**src/rtl/id_stage_pipelined_if.sv**
```systemverilog
// ID/EX pipeline boundary bundle.
// The decode stage drives it through the master modport.
// The execute stage reads it through the slave modport.
//   o_valid      - slot holds a real instruction (0 = bubble)
//   o_op         - opcode
//   o_reg_A/B    - forwarded rs/rt operands
//   o_immediate  - sign-extended 16-bit immediate
//   o_dir_rs/rt/rd - register addresses
//   o_jmp_direc  - 26-bit jump field
//   o_pc_next    - PC + 1
interface id_stage_pipelined_if #(
  parameter int SIZE         = 32,
  parameter int SIZE_REG_DIR = 5,
  parameter int SIZE_OP      = 6
);
  logic                    o_valid;
  logic [SIZE_OP-1:0]      o_op;
  logic [SIZE-1:0]         o_reg_A;
  logic [SIZE-1:0]         o_reg_B;
  logic [SIZE-1:0]         o_immediate;
  logic [SIZE_REG_DIR-1:0] o_dir_rs;
  logic [SIZE_REG_DIR-1:0] o_dir_rt;
  logic [SIZE_REG_DIR-1:0] o_dir_rd;
  logic [25:0]             o_jmp_direc;
  logic [SIZE-1:0]         o_pc_next;

  modport master (
    output o_valid, o_op, o_reg_A, o_reg_B, o_immediate,
           o_dir_rs, o_dir_rt, o_dir_rd, o_jmp_direc, o_pc_next
  );

  modport slave (
    input  o_valid, o_op, o_reg_A, o_reg_B, o_immediate,
           o_dir_rs, o_dir_rt, o_dir_rd, o_jmp_direc, o_pc_next
  );
endinterface

```
**src/rtl/id_stage_pipelined.sv**
```systemverilog
// Pipelined MIPS decode stage.
// It contains the register file, N-source operand forwarding, load-use
// hazard detection and the registered ID/EX boundary.
// Ports:
//   clk, rst (async, active-low)
//   i_valid/i_instruction/i_pc       - IF/ID contents
//   i_stall, i_flush                 - pipeline control
//   i_write_enable/i_w_dir/i_w_data  - write-back port
//   i_fwd_wr/i_fwd_rd/i_fwd_data     - forwarding sources; index 0 is the youngest
//   i_mem_read_ex, i_rd_ex           - load currently in EX
//   o_stall                          - hold PC and IF/ID
//   o_branch_eq, o_branch_target     - combinational branch resolution
//   id_ex                            - registered ID/EX fields (master)
//   o_registers_debug                - flattened register file
module id_stage_pipelined #(
  parameter int SIZE          = 32,
  parameter int NUM_REGISTERS = 32,
  parameter int SIZE_REG_DIR  = $clog2(NUM_REGISTERS),
  parameter int SIZE_OP       = 6,
  parameter int NUM_FWD       = 3
) (
  input  logic                           clk,
  input  logic                           rst,
  input  logic                           i_valid,
  input  logic [SIZE-1:0]                i_instruction,
  input  logic [SIZE-1:0]                i_pc,
  input  logic                           i_stall,
  input  logic                           i_flush,
  input  logic                           i_write_enable,
  input  logic [SIZE_REG_DIR-1:0]        i_w_dir,
  input  logic [SIZE-1:0]                i_w_data,
  input  logic [NUM_FWD-1:0]             i_fwd_wr,
  input  logic [NUM_FWD*SIZE_REG_DIR-1:0] i_fwd_rd,
  input  logic [NUM_FWD*SIZE-1:0]        i_fwd_data,
  input  logic                           i_mem_read_ex,
  input  logic [SIZE_REG_DIR-1:0]        i_rd_ex,
  output logic                           o_stall,
  output logic                           o_branch_eq,
  output logic [SIZE-1:0]                o_branch_target,
  id_stage_pipelined_if.master           id_ex,
  output logic [SIZE*NUM_REGISTERS-1:0]  o_registers_debug
);

  localparam logic [SIZE-1:0] ONE = {{(SIZE-1){1'b0}}, 1'b1};

  logic [SIZE-1:0]         regs [NUM_REGISTERS];
  logic [SIZE_REG_DIR-1:0] rs, rt, rd;
  logic [SIZE_OP-1:0]      op;
  logic [SIZE-1:0]         imm;
  logic [SIZE-1:0]         pc_plus1;
  logic [SIZE-1:0]         op_a, op_b;
  logic                    hz;

  assign op  = i_instruction[31:26];
  assign rs  = i_instruction[21 +: SIZE_REG_DIR];
  assign rt  = i_instruction[16 +: SIZE_REG_DIR];
  assign rd  = i_instruction[11 +: SIZE_REG_DIR];
  assign imm = {{(SIZE-16){i_instruction[15]}}, i_instruction[15:0]};
  assign pc_plus1 = i_pc + ONE;

  // Register file; r0 is never written, so it always reads back as zero.
  always_ff @(posedge clk or negedge rst) begin
    if (!rst) begin
      for (int k = 0; k < NUM_REGISTERS; k++) regs[k] <= '0;
    end else if (i_write_enable && i_w_dir != '0) begin
      regs[i_w_dir] <= i_w_data;
    end
  end

  for (genvar g = 0; g < NUM_REGISTERS; g++) begin : g_dbg
    assign o_registers_debug[g*SIZE +: SIZE] = regs[g];
  end

  // Operand select: register file, then write-through, then forwarding.
  // The forwarding loop runs from oldest to youngest, so the lowest index wins.
  always_comb begin
    op_a = regs[rs];
    if (i_write_enable && i_w_dir == rs) op_a = i_w_data;
    for (int k = NUM_FWD - 1; k >= 0; k--) begin
      if (i_fwd_wr[k] && i_fwd_rd[k*SIZE_REG_DIR +: SIZE_REG_DIR] == rs)
        op_a = i_fwd_data[k*SIZE +: SIZE];
    end
    if (rs == '0) op_a = '0;
  end

  always_comb begin
    op_b = regs[rt];
    if (i_write_enable && i_w_dir == rt) op_b = i_w_data;
    for (int k = NUM_FWD - 1; k >= 0; k--) begin
      if (i_fwd_wr[k] && i_fwd_rd[k*SIZE_REG_DIR +: SIZE_REG_DIR] == rt)
        op_b = i_fwd_data[k*SIZE +: SIZE];
    end
    if (rt == '0) op_b = '0;
  end

  assign hz = i_valid & i_mem_read_ex & (i_rd_ex != '0) &
              ((i_rd_ex == rs) | (i_rd_ex == rt));

  assign o_stall         = hz | i_stall;
  assign o_branch_eq     = (op_a == op_b);
  assign o_branch_target = pc_plus1 + imm;

  // ID/EX register. The priority is flush, then stall, then hazard bubble, then load.
  // A flush or bubble clears only o_valid; the data fields keep their old values.
  always_ff @(posedge clk or negedge rst) begin
    if (!rst) begin
      id_ex.o_valid     <= 1'b0;
      id_ex.o_op        <= '0;
      id_ex.o_reg_A     <= '0;
      id_ex.o_reg_B     <= '0;
      id_ex.o_immediate <= '0;
      id_ex.o_dir_rs    <= '0;
      id_ex.o_dir_rt    <= '0;
      id_ex.o_dir_rd    <= '0;
      id_ex.o_jmp_direc <= '0;
      id_ex.o_pc_next   <= '0;
    end else if (i_flush) begin
      id_ex.o_valid <= 1'b0;
    end else if (i_stall) begin
      id_ex.o_valid <= id_ex.o_valid;
    end else if (hz) begin
      id_ex.o_valid <= 1'b0;
    end else begin
      id_ex.o_valid     <= i_valid;
      id_ex.o_op        <= op;
      id_ex.o_reg_A     <= op_a;
      id_ex.o_reg_B     <= op_b;
      id_ex.o_immediate <= imm;
      id_ex.o_dir_rs    <= rs;
      id_ex.o_dir_rt    <= rt;
      id_ex.o_dir_rd    <= rd;
      id_ex.o_jmp_direc <= i_instruction[25:0];
      id_ex.o_pc_next   <= pc_plus1;
    end
  end

endmodule

```
**src/flat_wrapper.sv**
```systemverilog
// flat-port wrapper written by rule: the top's interface ports become plain ports
module id_stage_pipelined_flat 
#(
  parameter int SIZE          = 32,
  parameter int NUM_REGISTERS = 32,
  parameter int SIZE_REG_DIR  = $clog2(NUM_REGISTERS),
  parameter int SIZE_OP       = 6,
  parameter int NUM_FWD       = 3
)
  (clk, rst, i_valid, i_instruction, i_pc, i_stall, i_flush, i_write_enable, i_w_dir, i_w_data, i_fwd_wr, i_fwd_rd, i_fwd_data, i_mem_read_ex, i_rd_ex, o_stall, o_branch_eq, o_branch_target, o_registers_debug, id_ex_o_valid, id_ex_o_op, id_ex_o_reg_A, id_ex_o_reg_B, id_ex_o_immediate, id_ex_o_dir_rs, id_ex_o_dir_rt, id_ex_o_dir_rd, id_ex_o_jmp_direc, id_ex_o_pc_next);
  id_stage_pipelined_if #(.SIZE(SIZE), .SIZE_REG_DIR(SIZE_REG_DIR), .SIZE_OP(SIZE_OP)) id_ex_i ();
  input  logic clk;
  input  logic rst;
  input  logic i_valid;
  input  logic [SIZE-1:0] i_instruction;
  input  logic [SIZE-1:0] i_pc;
  input  logic i_stall;
  input  logic i_flush;
  input  logic i_write_enable;
  input  logic [SIZE_REG_DIR-1:0] i_w_dir;
  input  logic [SIZE-1:0] i_w_data;
  input  logic [NUM_FWD-1:0] i_fwd_wr;
  input  logic [NUM_FWD*SIZE_REG_DIR-1:0] i_fwd_rd;
  input  logic [NUM_FWD*SIZE-1:0] i_fwd_data;
  input  logic i_mem_read_ex;
  input  logic [SIZE_REG_DIR-1:0] i_rd_ex;
  output logic o_stall;
  output logic o_branch_eq;
  output logic [SIZE-1:0] o_branch_target;
  output logic [SIZE*NUM_REGISTERS-1:0] o_registers_debug;
  output wire logic [$bits(id_ex_i.o_valid)-1:0] id_ex_o_valid;
  output wire logic [$bits(id_ex_i.o_op)-1:0] id_ex_o_op;
  output wire logic [$bits(id_ex_i.o_reg_A)-1:0] id_ex_o_reg_A;
  output wire logic [$bits(id_ex_i.o_reg_B)-1:0] id_ex_o_reg_B;
  output wire logic [$bits(id_ex_i.o_immediate)-1:0] id_ex_o_immediate;
  output wire logic [$bits(id_ex_i.o_dir_rs)-1:0] id_ex_o_dir_rs;
  output wire logic [$bits(id_ex_i.o_dir_rt)-1:0] id_ex_o_dir_rt;
  output wire logic [$bits(id_ex_i.o_dir_rd)-1:0] id_ex_o_dir_rd;
  output wire logic [$bits(id_ex_i.o_jmp_direc)-1:0] id_ex_o_jmp_direc;
  output wire logic [$bits(id_ex_i.o_pc_next)-1:0] id_ex_o_pc_next;
  assign id_ex_o_valid = id_ex_i.o_valid;
  assign id_ex_o_op = id_ex_i.o_op;
  assign id_ex_o_reg_A = id_ex_i.o_reg_A;
  assign id_ex_o_reg_B = id_ex_i.o_reg_B;
  assign id_ex_o_immediate = id_ex_i.o_immediate;
  assign id_ex_o_dir_rs = id_ex_i.o_dir_rs;
  assign id_ex_o_dir_rt = id_ex_i.o_dir_rt;
  assign id_ex_o_dir_rd = id_ex_i.o_dir_rd;
  assign id_ex_o_jmp_direc = id_ex_i.o_jmp_direc;
  assign id_ex_o_pc_next = id_ex_i.o_pc_next;
  id_stage_pipelined #(.SIZE(SIZE), .NUM_REGISTERS(NUM_REGISTERS), .SIZE_REG_DIR(SIZE_REG_DIR), .SIZE_OP(SIZE_OP), .NUM_FWD(NUM_FWD)) u_core (.clk(clk), .rst(rst), .i_valid(i_valid), .i_instruction(i_instruction), .i_pc(i_pc), .i_stall(i_stall), .i_flush(i_flush), .i_write_enable(i_write_enable), .i_w_dir(i_w_dir), .i_w_data(i_w_data), .i_fwd_wr(i_fwd_wr), .i_fwd_rd(i_fwd_rd), .i_fwd_data(i_fwd_data), .i_mem_read_ex(i_mem_read_ex), .i_rd_ex(i_rd_ex), .o_stall(o_stall), .o_branch_eq(o_branch_eq), .o_branch_target(o_branch_target), .id_ex(id_ex_i), .o_registers_debug(o_registers_debug));
endmodule
```
**config.mk**
```make
export PLATFORM = asap7
export DESIGN_NAME = id_stage_pipelined_flat
export DESIGN_NICKNAME = d
export VERILOG_FILES = /design/src/rtl/id_stage_pipelined_if.sv /design/src/rtl/id_stage_pipelined.sv /design/src/flat_wrapper.sv
export SDC_FILE = /design/constraint.sdc
export NUM_CORES = 2
export LEC_CHECK = 0
export BUFFER_PORTS_ARGS = -buffer_cell BUFx4_ASAP7_75t_R
export CAP_MARGIN = 20
export CELL_PAD_IN_SITES_DETAIL_PLACEMENT = 0
export CELL_PAD_IN_SITES_GLOBAL_PLACEMENT = 2
export CORE_UTILIZATION = 40
export CORNER = BC
export CTS_BUF_LIST = BUFx2_ASAP7_75t_R BUFx4_ASAP7_75t_R BUFx8_ASAP7_75t_R
export CTS_CLUSTER_SIZE = 30
export DETAILED_ROUTE_END_ITERATION = 7
export PLACE_DENSITY = 0.86
export SLEW_MARGIN = 20
export SYNTH_ARGS = -nofsm -noshare
export SYNTH_HDL_FRONTEND = slang
export SYNTH_SLANG_ARGS = --single-unit
```
**constraint.sdc**
```tcl
# times in ps, capacitances in fF
create_clock -name clk -period 1069 [get_ports clk]
set_input_delay 106.9 -clock clk [delete_from_list [all_inputs] [get_ports clk]]
set_output_delay 106.9 -clock clk [all_outputs]
set_load 3 [all_outputs]
```
==> After elaboration in Yosys (flattened, before gate mapping) <==
Cells that the tools add are included.
{ "totals": {"output_inout_bits": 1234, "regBits": 1184, "inputBits": 227, "word_cells": 108} }
{ "op_classes": {"n_addsub": 2, "bitwise_logic": 11, "order_cmp": 4, "n_eq_ne": 12, "n_mux": 22, "n_reduce_logical": 15} }
{ "ops": {"columns": ["operator", "count"], "rows": [
  ["bitwise mux 1024 bit", 1],
  ["2-to-1 mux 32 bit", 15],
  ["binary-select mux 32 bit (select 5 bit)", 2],
  ["demux 32 bit (select 5 bit)", 1],
  ["== test 5 bit", 10],
  ["adder 32 x 1 -> 32 bit (second input constant)", 1],
  ["adder 32 bit", 1],
  ["== test 32 bit", 1],
  [">= comparator 6 bit (second input constant)", 3],
  ["inverter 5 -> 6 bit", 3],
  ["logical AND 1 bit", 10],
  ["zero test 5 bit", 2],
  ["nonzero test 5 bit", 2],
  ["less-than comparator 6 x 1 -> 1 bit (second input constant)", 1],
  ["bitwise AND 1 bit", 3],
  ["2-to-1 mux 1 bit", 3],
  ["inverter 1 bit", 3],
  ["AND reduction 3 bit", 1],
  ["inequality test 2 x 1 -> 1 bit (second input constant)", 1],
  ["bitwise OR 1 bit", 2]
]} }

==> Longest topological paths before layout <==
{ "depth": {"depth_word": 10, "mapped_depth": 17, "depth_no_buf": 14} }

==> Worst setup path before layout <==
Ideal clock, no wire load.
{ "synth_timing": {"path_type": "input-to-output", "start": "input i_pc[7]", "end": "output o_branch_target[28]", "arrival_ps": 428.8, "t_required_ps": 962.1, "slack_ps": 533.3, "stages": 14, "n_path_buf": 2, "cell_sequence": "BUFx2 AND3x1 AND3x1 BUFx2 AND4x1 XNOR2x2 AO22x1 MAJx2 AO21x1 AO221x1 AND2x2 AO21x1 AO32x1 XOR2x2"} }
{ "synth_between": {"elab_chain_cells": 2} }
{ "synth_rtl": {"columns": ["element", "line_no", "text"], "rows": [
  ["from (decl)", "flat_wrapper.sv:16", "input logic [SIZE-1:0] i_pc;"],
  ["adder 32 x 1 -> 32 bit", "id_stage_pipelined.sv:59", "assign pc_plus1 = i_pc + ONE;"],
  ["adder 32 bit", "id_stage_pipelined.sv:101", "assign o_branch_target = pc_plus1 + imm;"],
  ["to (decl)", "flat_wrapper.sv:29", "output logic [SIZE-1:0] o_branch_target;"]
]} }
No other way between the ends.

==> Final worst setup path <==
{ "layout_timing": {"start": "input i_instruction[17]", "end": "output o_branch_eq"} }
{ "layout_between": {"elab_chain_cells": 10, "word_cells_on_any_way": 19, "classes_between": "5 x eq/ne; 8 x mux; 1 x bitwise; 5 x reduce/logical"} }
{ "layout_rtl": {"columns": ["element", "line_no", "text"], "rows": [
  ["from (decl)", "flat_wrapper.sv:15", "input logic [SIZE-1:0] i_instruction;"],
  ["inverter 5 -> 6 bit (implied by the code)", "id_stage_pipelined.sv:87", "op_b = regs[rt];"],
  ["binary-select mux 32 bit (select 5 bit)", "id_stage_pipelined.sv:87", null],
  ["2-to-1 mux 32 bit (implied by the code) (2 in a row)", "id_stage_pipelined.sv:87", null],
  ["2-to-1 mux 32 bit", "id_stage_pipelined.sv:88", "if (i_write_enable && i_w_dir == rt) op_b = i_w_data;"],
  ["2-to-1 mux 32 bit (3 in a row)", "id_stage_pipelined.sv:90", "if (i_fwd_wr[k] && i_fwd_rd[k*SIZE_REG_DIR +: SIZE_REG_DIR] == rt)"],
  ["2-to-1 mux 32 bit *", "id_stage_pipelined.sv:93", "if (rt == '0) op_b = '0;"],
  ["== test 32 bit *", "id_stage_pipelined.sv:100", "assign o_branch_eq = (op_a == op_b);"],
  ["to (decl)", "flat_wrapper.sv:28", "output logic o_branch_eq;"]
]} }
Every way passes the cells marked *; elsewhere a longest branch is shown, timed or not. The select of a mux whose other input is x is not followed.

==> results.ini <==
[placed_design]
dp_hpwl_um = 39300
post-place-cells = 11600
place_congestion = 0.657
port_buffers = 1428
place_ws_ps = 294

[clock_network]
clk_latency_ps = 100
cts_tree = built
clkSinkCount = 1121
cts_hold_buffers = 0
path_clk_slew_ps = 11
cts_setup_buffers = 0
cts-root-buf = BUFx8
cts_resized = 0
clockBufferDepth = 4
htreeDepth = 4
cts_buffers = 148

[critical_path]
startpoint = i_instruction[17]
worstSetupPathType = input port to output port
worstPathArrival_ps = 780
end_kind = output port
crit_fanout = 70
startpoint_type = input port
critPathRequiredTime_ps = 962
path_buf_inv = 5
critical_path.max_stage_delay_ps = 72
crit_chain = BUFx12, BUFx6f, BUFx6f, BUFx16f, AND2x2, AO221x1, AND3x1, OR3x1, AND3x1, OA211x2, XNOR2x2, AND4x1, AND4x1, AND5x1, AND4x1, BUFx4
crit_family = simple AND/OR/NAND/NOR gates
worst_path_most_repeated_cell = AND4x1
r2r-start = u_core.o_registers_debug[1014]$_DFFE_PN0P_
cpMaxStageDelayCell = AND2x2

[power]
ir_worst_vdd_uv = 1540
clockPowerShare = 0.206
powerDensity_nw_per_um2 = 5410
internal-power_w = 0.00440
switchingPower_w = 0.00277
pwr-share-comb = 0.458
leakage_nw = 719
swShare = 0.387
sequentialPowerShare = 0.336

[yosys]
synth_cell_type_count = 51
synthCells = 9189
async_reset_ff_frac = 1.00
ys_seq_area_frac = 0.377
synthFlopType = DFFASRHQNx1
ys_seq_elements = 1121
synthesis.area_um2 = 1130
synth_warnings = 1
avgSynthCellArea_um2 = 0.123

[die]
die_x_um = 55.1
row_count = 196
start_util = 0.401
die_y_um = 55.1
die_area_um2 = 3030
io-pin-count = 1461
core_area_um2 = 2810

[timing]
skew_ps = 8.89
period_needed_ps = 887
relSlewSlack = 0.102
tightest_slew_ps = 287
period_share = 0.830
worst_slack_ps = 182
setup_violations = 0
max_freq_mhz = 1130
fin_tns_setup_ps = 0
slew_viol_final = 0
hold_viol = 0
rsz0062_at_grt = no

[status]
status = finished clean

[drt]
drt_wl_total_um = 53700
drc = 0
drt_pass1_iterations = 6
via_count = 105000
top_layer = M7
routed-wl-m3_um = 25200
ant_nets = 0
wl_m4_um = 9580
routedWlPerCell_um = 4.54
drt_iter0_drc = 3228
wl_m2_um = 15900
vias_per_cell = 8.92

[finish]
num_antenna_cells = 0
syn_to_final_growth_pct = 17.6
final_cell_mix = AO21x1 (1482), BUFx4 (1423), INVx1 (1157)
layout-drive-gt1-share = 0.303
final_cells = 11800
nNetsFinal = 11400
final_common_cell = AO21x1

[grt]
grt_pass1_wl_um = 69200
grt_pass1_vias = 83300
grt_max_degree = 129
grt_usage = 0.201
grt_overflow_total = 0

[flow_run]
maxCapViolCount = 0

[hold_path]
hold_path.class = input port to asynchronous set/reset pin

## cell usage after synthesis (62+ instances only)
cell | number | area (um2)
OR3x1 | 414 | 36.2
AO21x1 | 1482 | 130
AND3x1 | 231 | 20.2
OA21x2 | 264 | 26.9
XNOR2x2 | 100 | 16.0
NAND2x1 | 894 | 78.2
AND2x2 | 190 | 16.6
OA211x2 | 878 | 102
BUFx3 | 79 | 6.91
NOR2x1 | 1115 | 97.5
BUFx2 | 822 | 59.9
INVx1 | 1165 | 51.0
XOR2x2 | 62 | 9.94
DFFASRHQNx1 | 1121 | 425
AO221x1 | 128 | 18.7
## worst paths after layout
path / slack [ps] / endpoint / cells after the start
worst min register to register: 48 / u_core.id_ex.o_valid$_DFFE_PN0P_ / 3
worst max-delay path: 182 / o_branch_eq / 16
min in group clk: 30 / u_core.id_ex.o_valid$_DFFE_PN0P_ / 3
max in group asynchronous: 696 / u_core.o_registers_debug[121]$_DFFE_PN0P_ / 5
worst min-delay path: 16 / u_core.id_ex.o_pc_next[23]$_DFFE_PN0P_ / 1
worst max register to register: 761 / u_core.id_ex.o_reg_B[22]$_DFFE_PN0P_ / 10
## flip-flops by register name (all words and copies together), names as in the netlist
register                  count
u_core.id_ex.o_valid          1
u_core.id_ex.o_jmp_direc     26
u_core.id_ex.o_op             6
u_core.o_registers_debug    992
u_core.id_ex.o_reg_B         32
u_core.id_ex.o_pc_next       32
u_core.id_ex.o_reg_A         32
## power by group through the flow
stage | sequential [W] | combinational, W | clock [W]
after floorplan | 0.00235 | 0.00204 | 0
after global placement | 0.00242 | 0.00323 | 0
after detailed placement | 0.00243 | 0.00324 | 0
after CTS | 0.00240 | 0.00325 | 0.00147
after global routing | 0.00243 | 0.00337 | 0.00153
final | 0.00241 | 0.00328 | 0.00148
## cells by family after synthesis
logic type / count (synthesis) / share of synthesized area
flip-flops: 1121 / 0.377
AND/OR/NAND/NOR: 2941 / 0.230
adder cells (fa/ha/maj): 7 / 0.000880
buffers and inverters: 2086 / 0.107
XOR/XNOR: 167 / 0.0238
other: 2 / 0.0000776
AO/OA/AOI/OAI: 2865 / 0.261
## per-layer routing
layer / up-vias / track usage
M1: 33200 / -
M2: 59300 / 0.404
M3: 11200 / 0.403
M4: 1667 / 0.120
M5: 83 / 0.0604
M6: 14 / 0.00275
M7: - / 0.00212
## metrics by stage
step | area (um2) | hold WS [ps] | util | power (W)
5_1_grt | 1330 | 7.73 | 0.472 | 0.00732
2_1_floorplan | 1180 | 46.9 | - | 0.00438
4_1_cts | 1320 | 9.99 | 0.471 | 0.00712
6_report | 1330 | 15.7 | 0.472 | 0.00717
3_3_place_gp | 1280 | 47.9 | 0.457 | 0.00565
3_5_place_dp | 1280 | 47.8 | 0.458 | 0.00567
## layout make-up
type | count | area (um2)
Clock inverter | 23 | 1.52
Tap cell | 590 | 17.2
Inverter | 1167 | 51.3
Multi-Input combinational cell | 5980 | 582
Tie cell | 1153 | 50.4
Sequential cell | 1121 | 425
Timing Repair Buffer | 1553 | 163
Clock buffer | 230 | 35.4
Fill cell | 15400 | 1480
## worst reg2reg max path, stage delays in order (launching register included)
cell and delay (ps):
DFFASRHQNx1 63, NAND2x1 10, OA211x2 30, OR3x1 23
AND3x1 23, OR3x1 25, AO21x1 28, AO221x1 31
AO21x1 18, OA211x2 32, AO21x1 19
No activity file was read; power rests on OpenSTA's default activity.
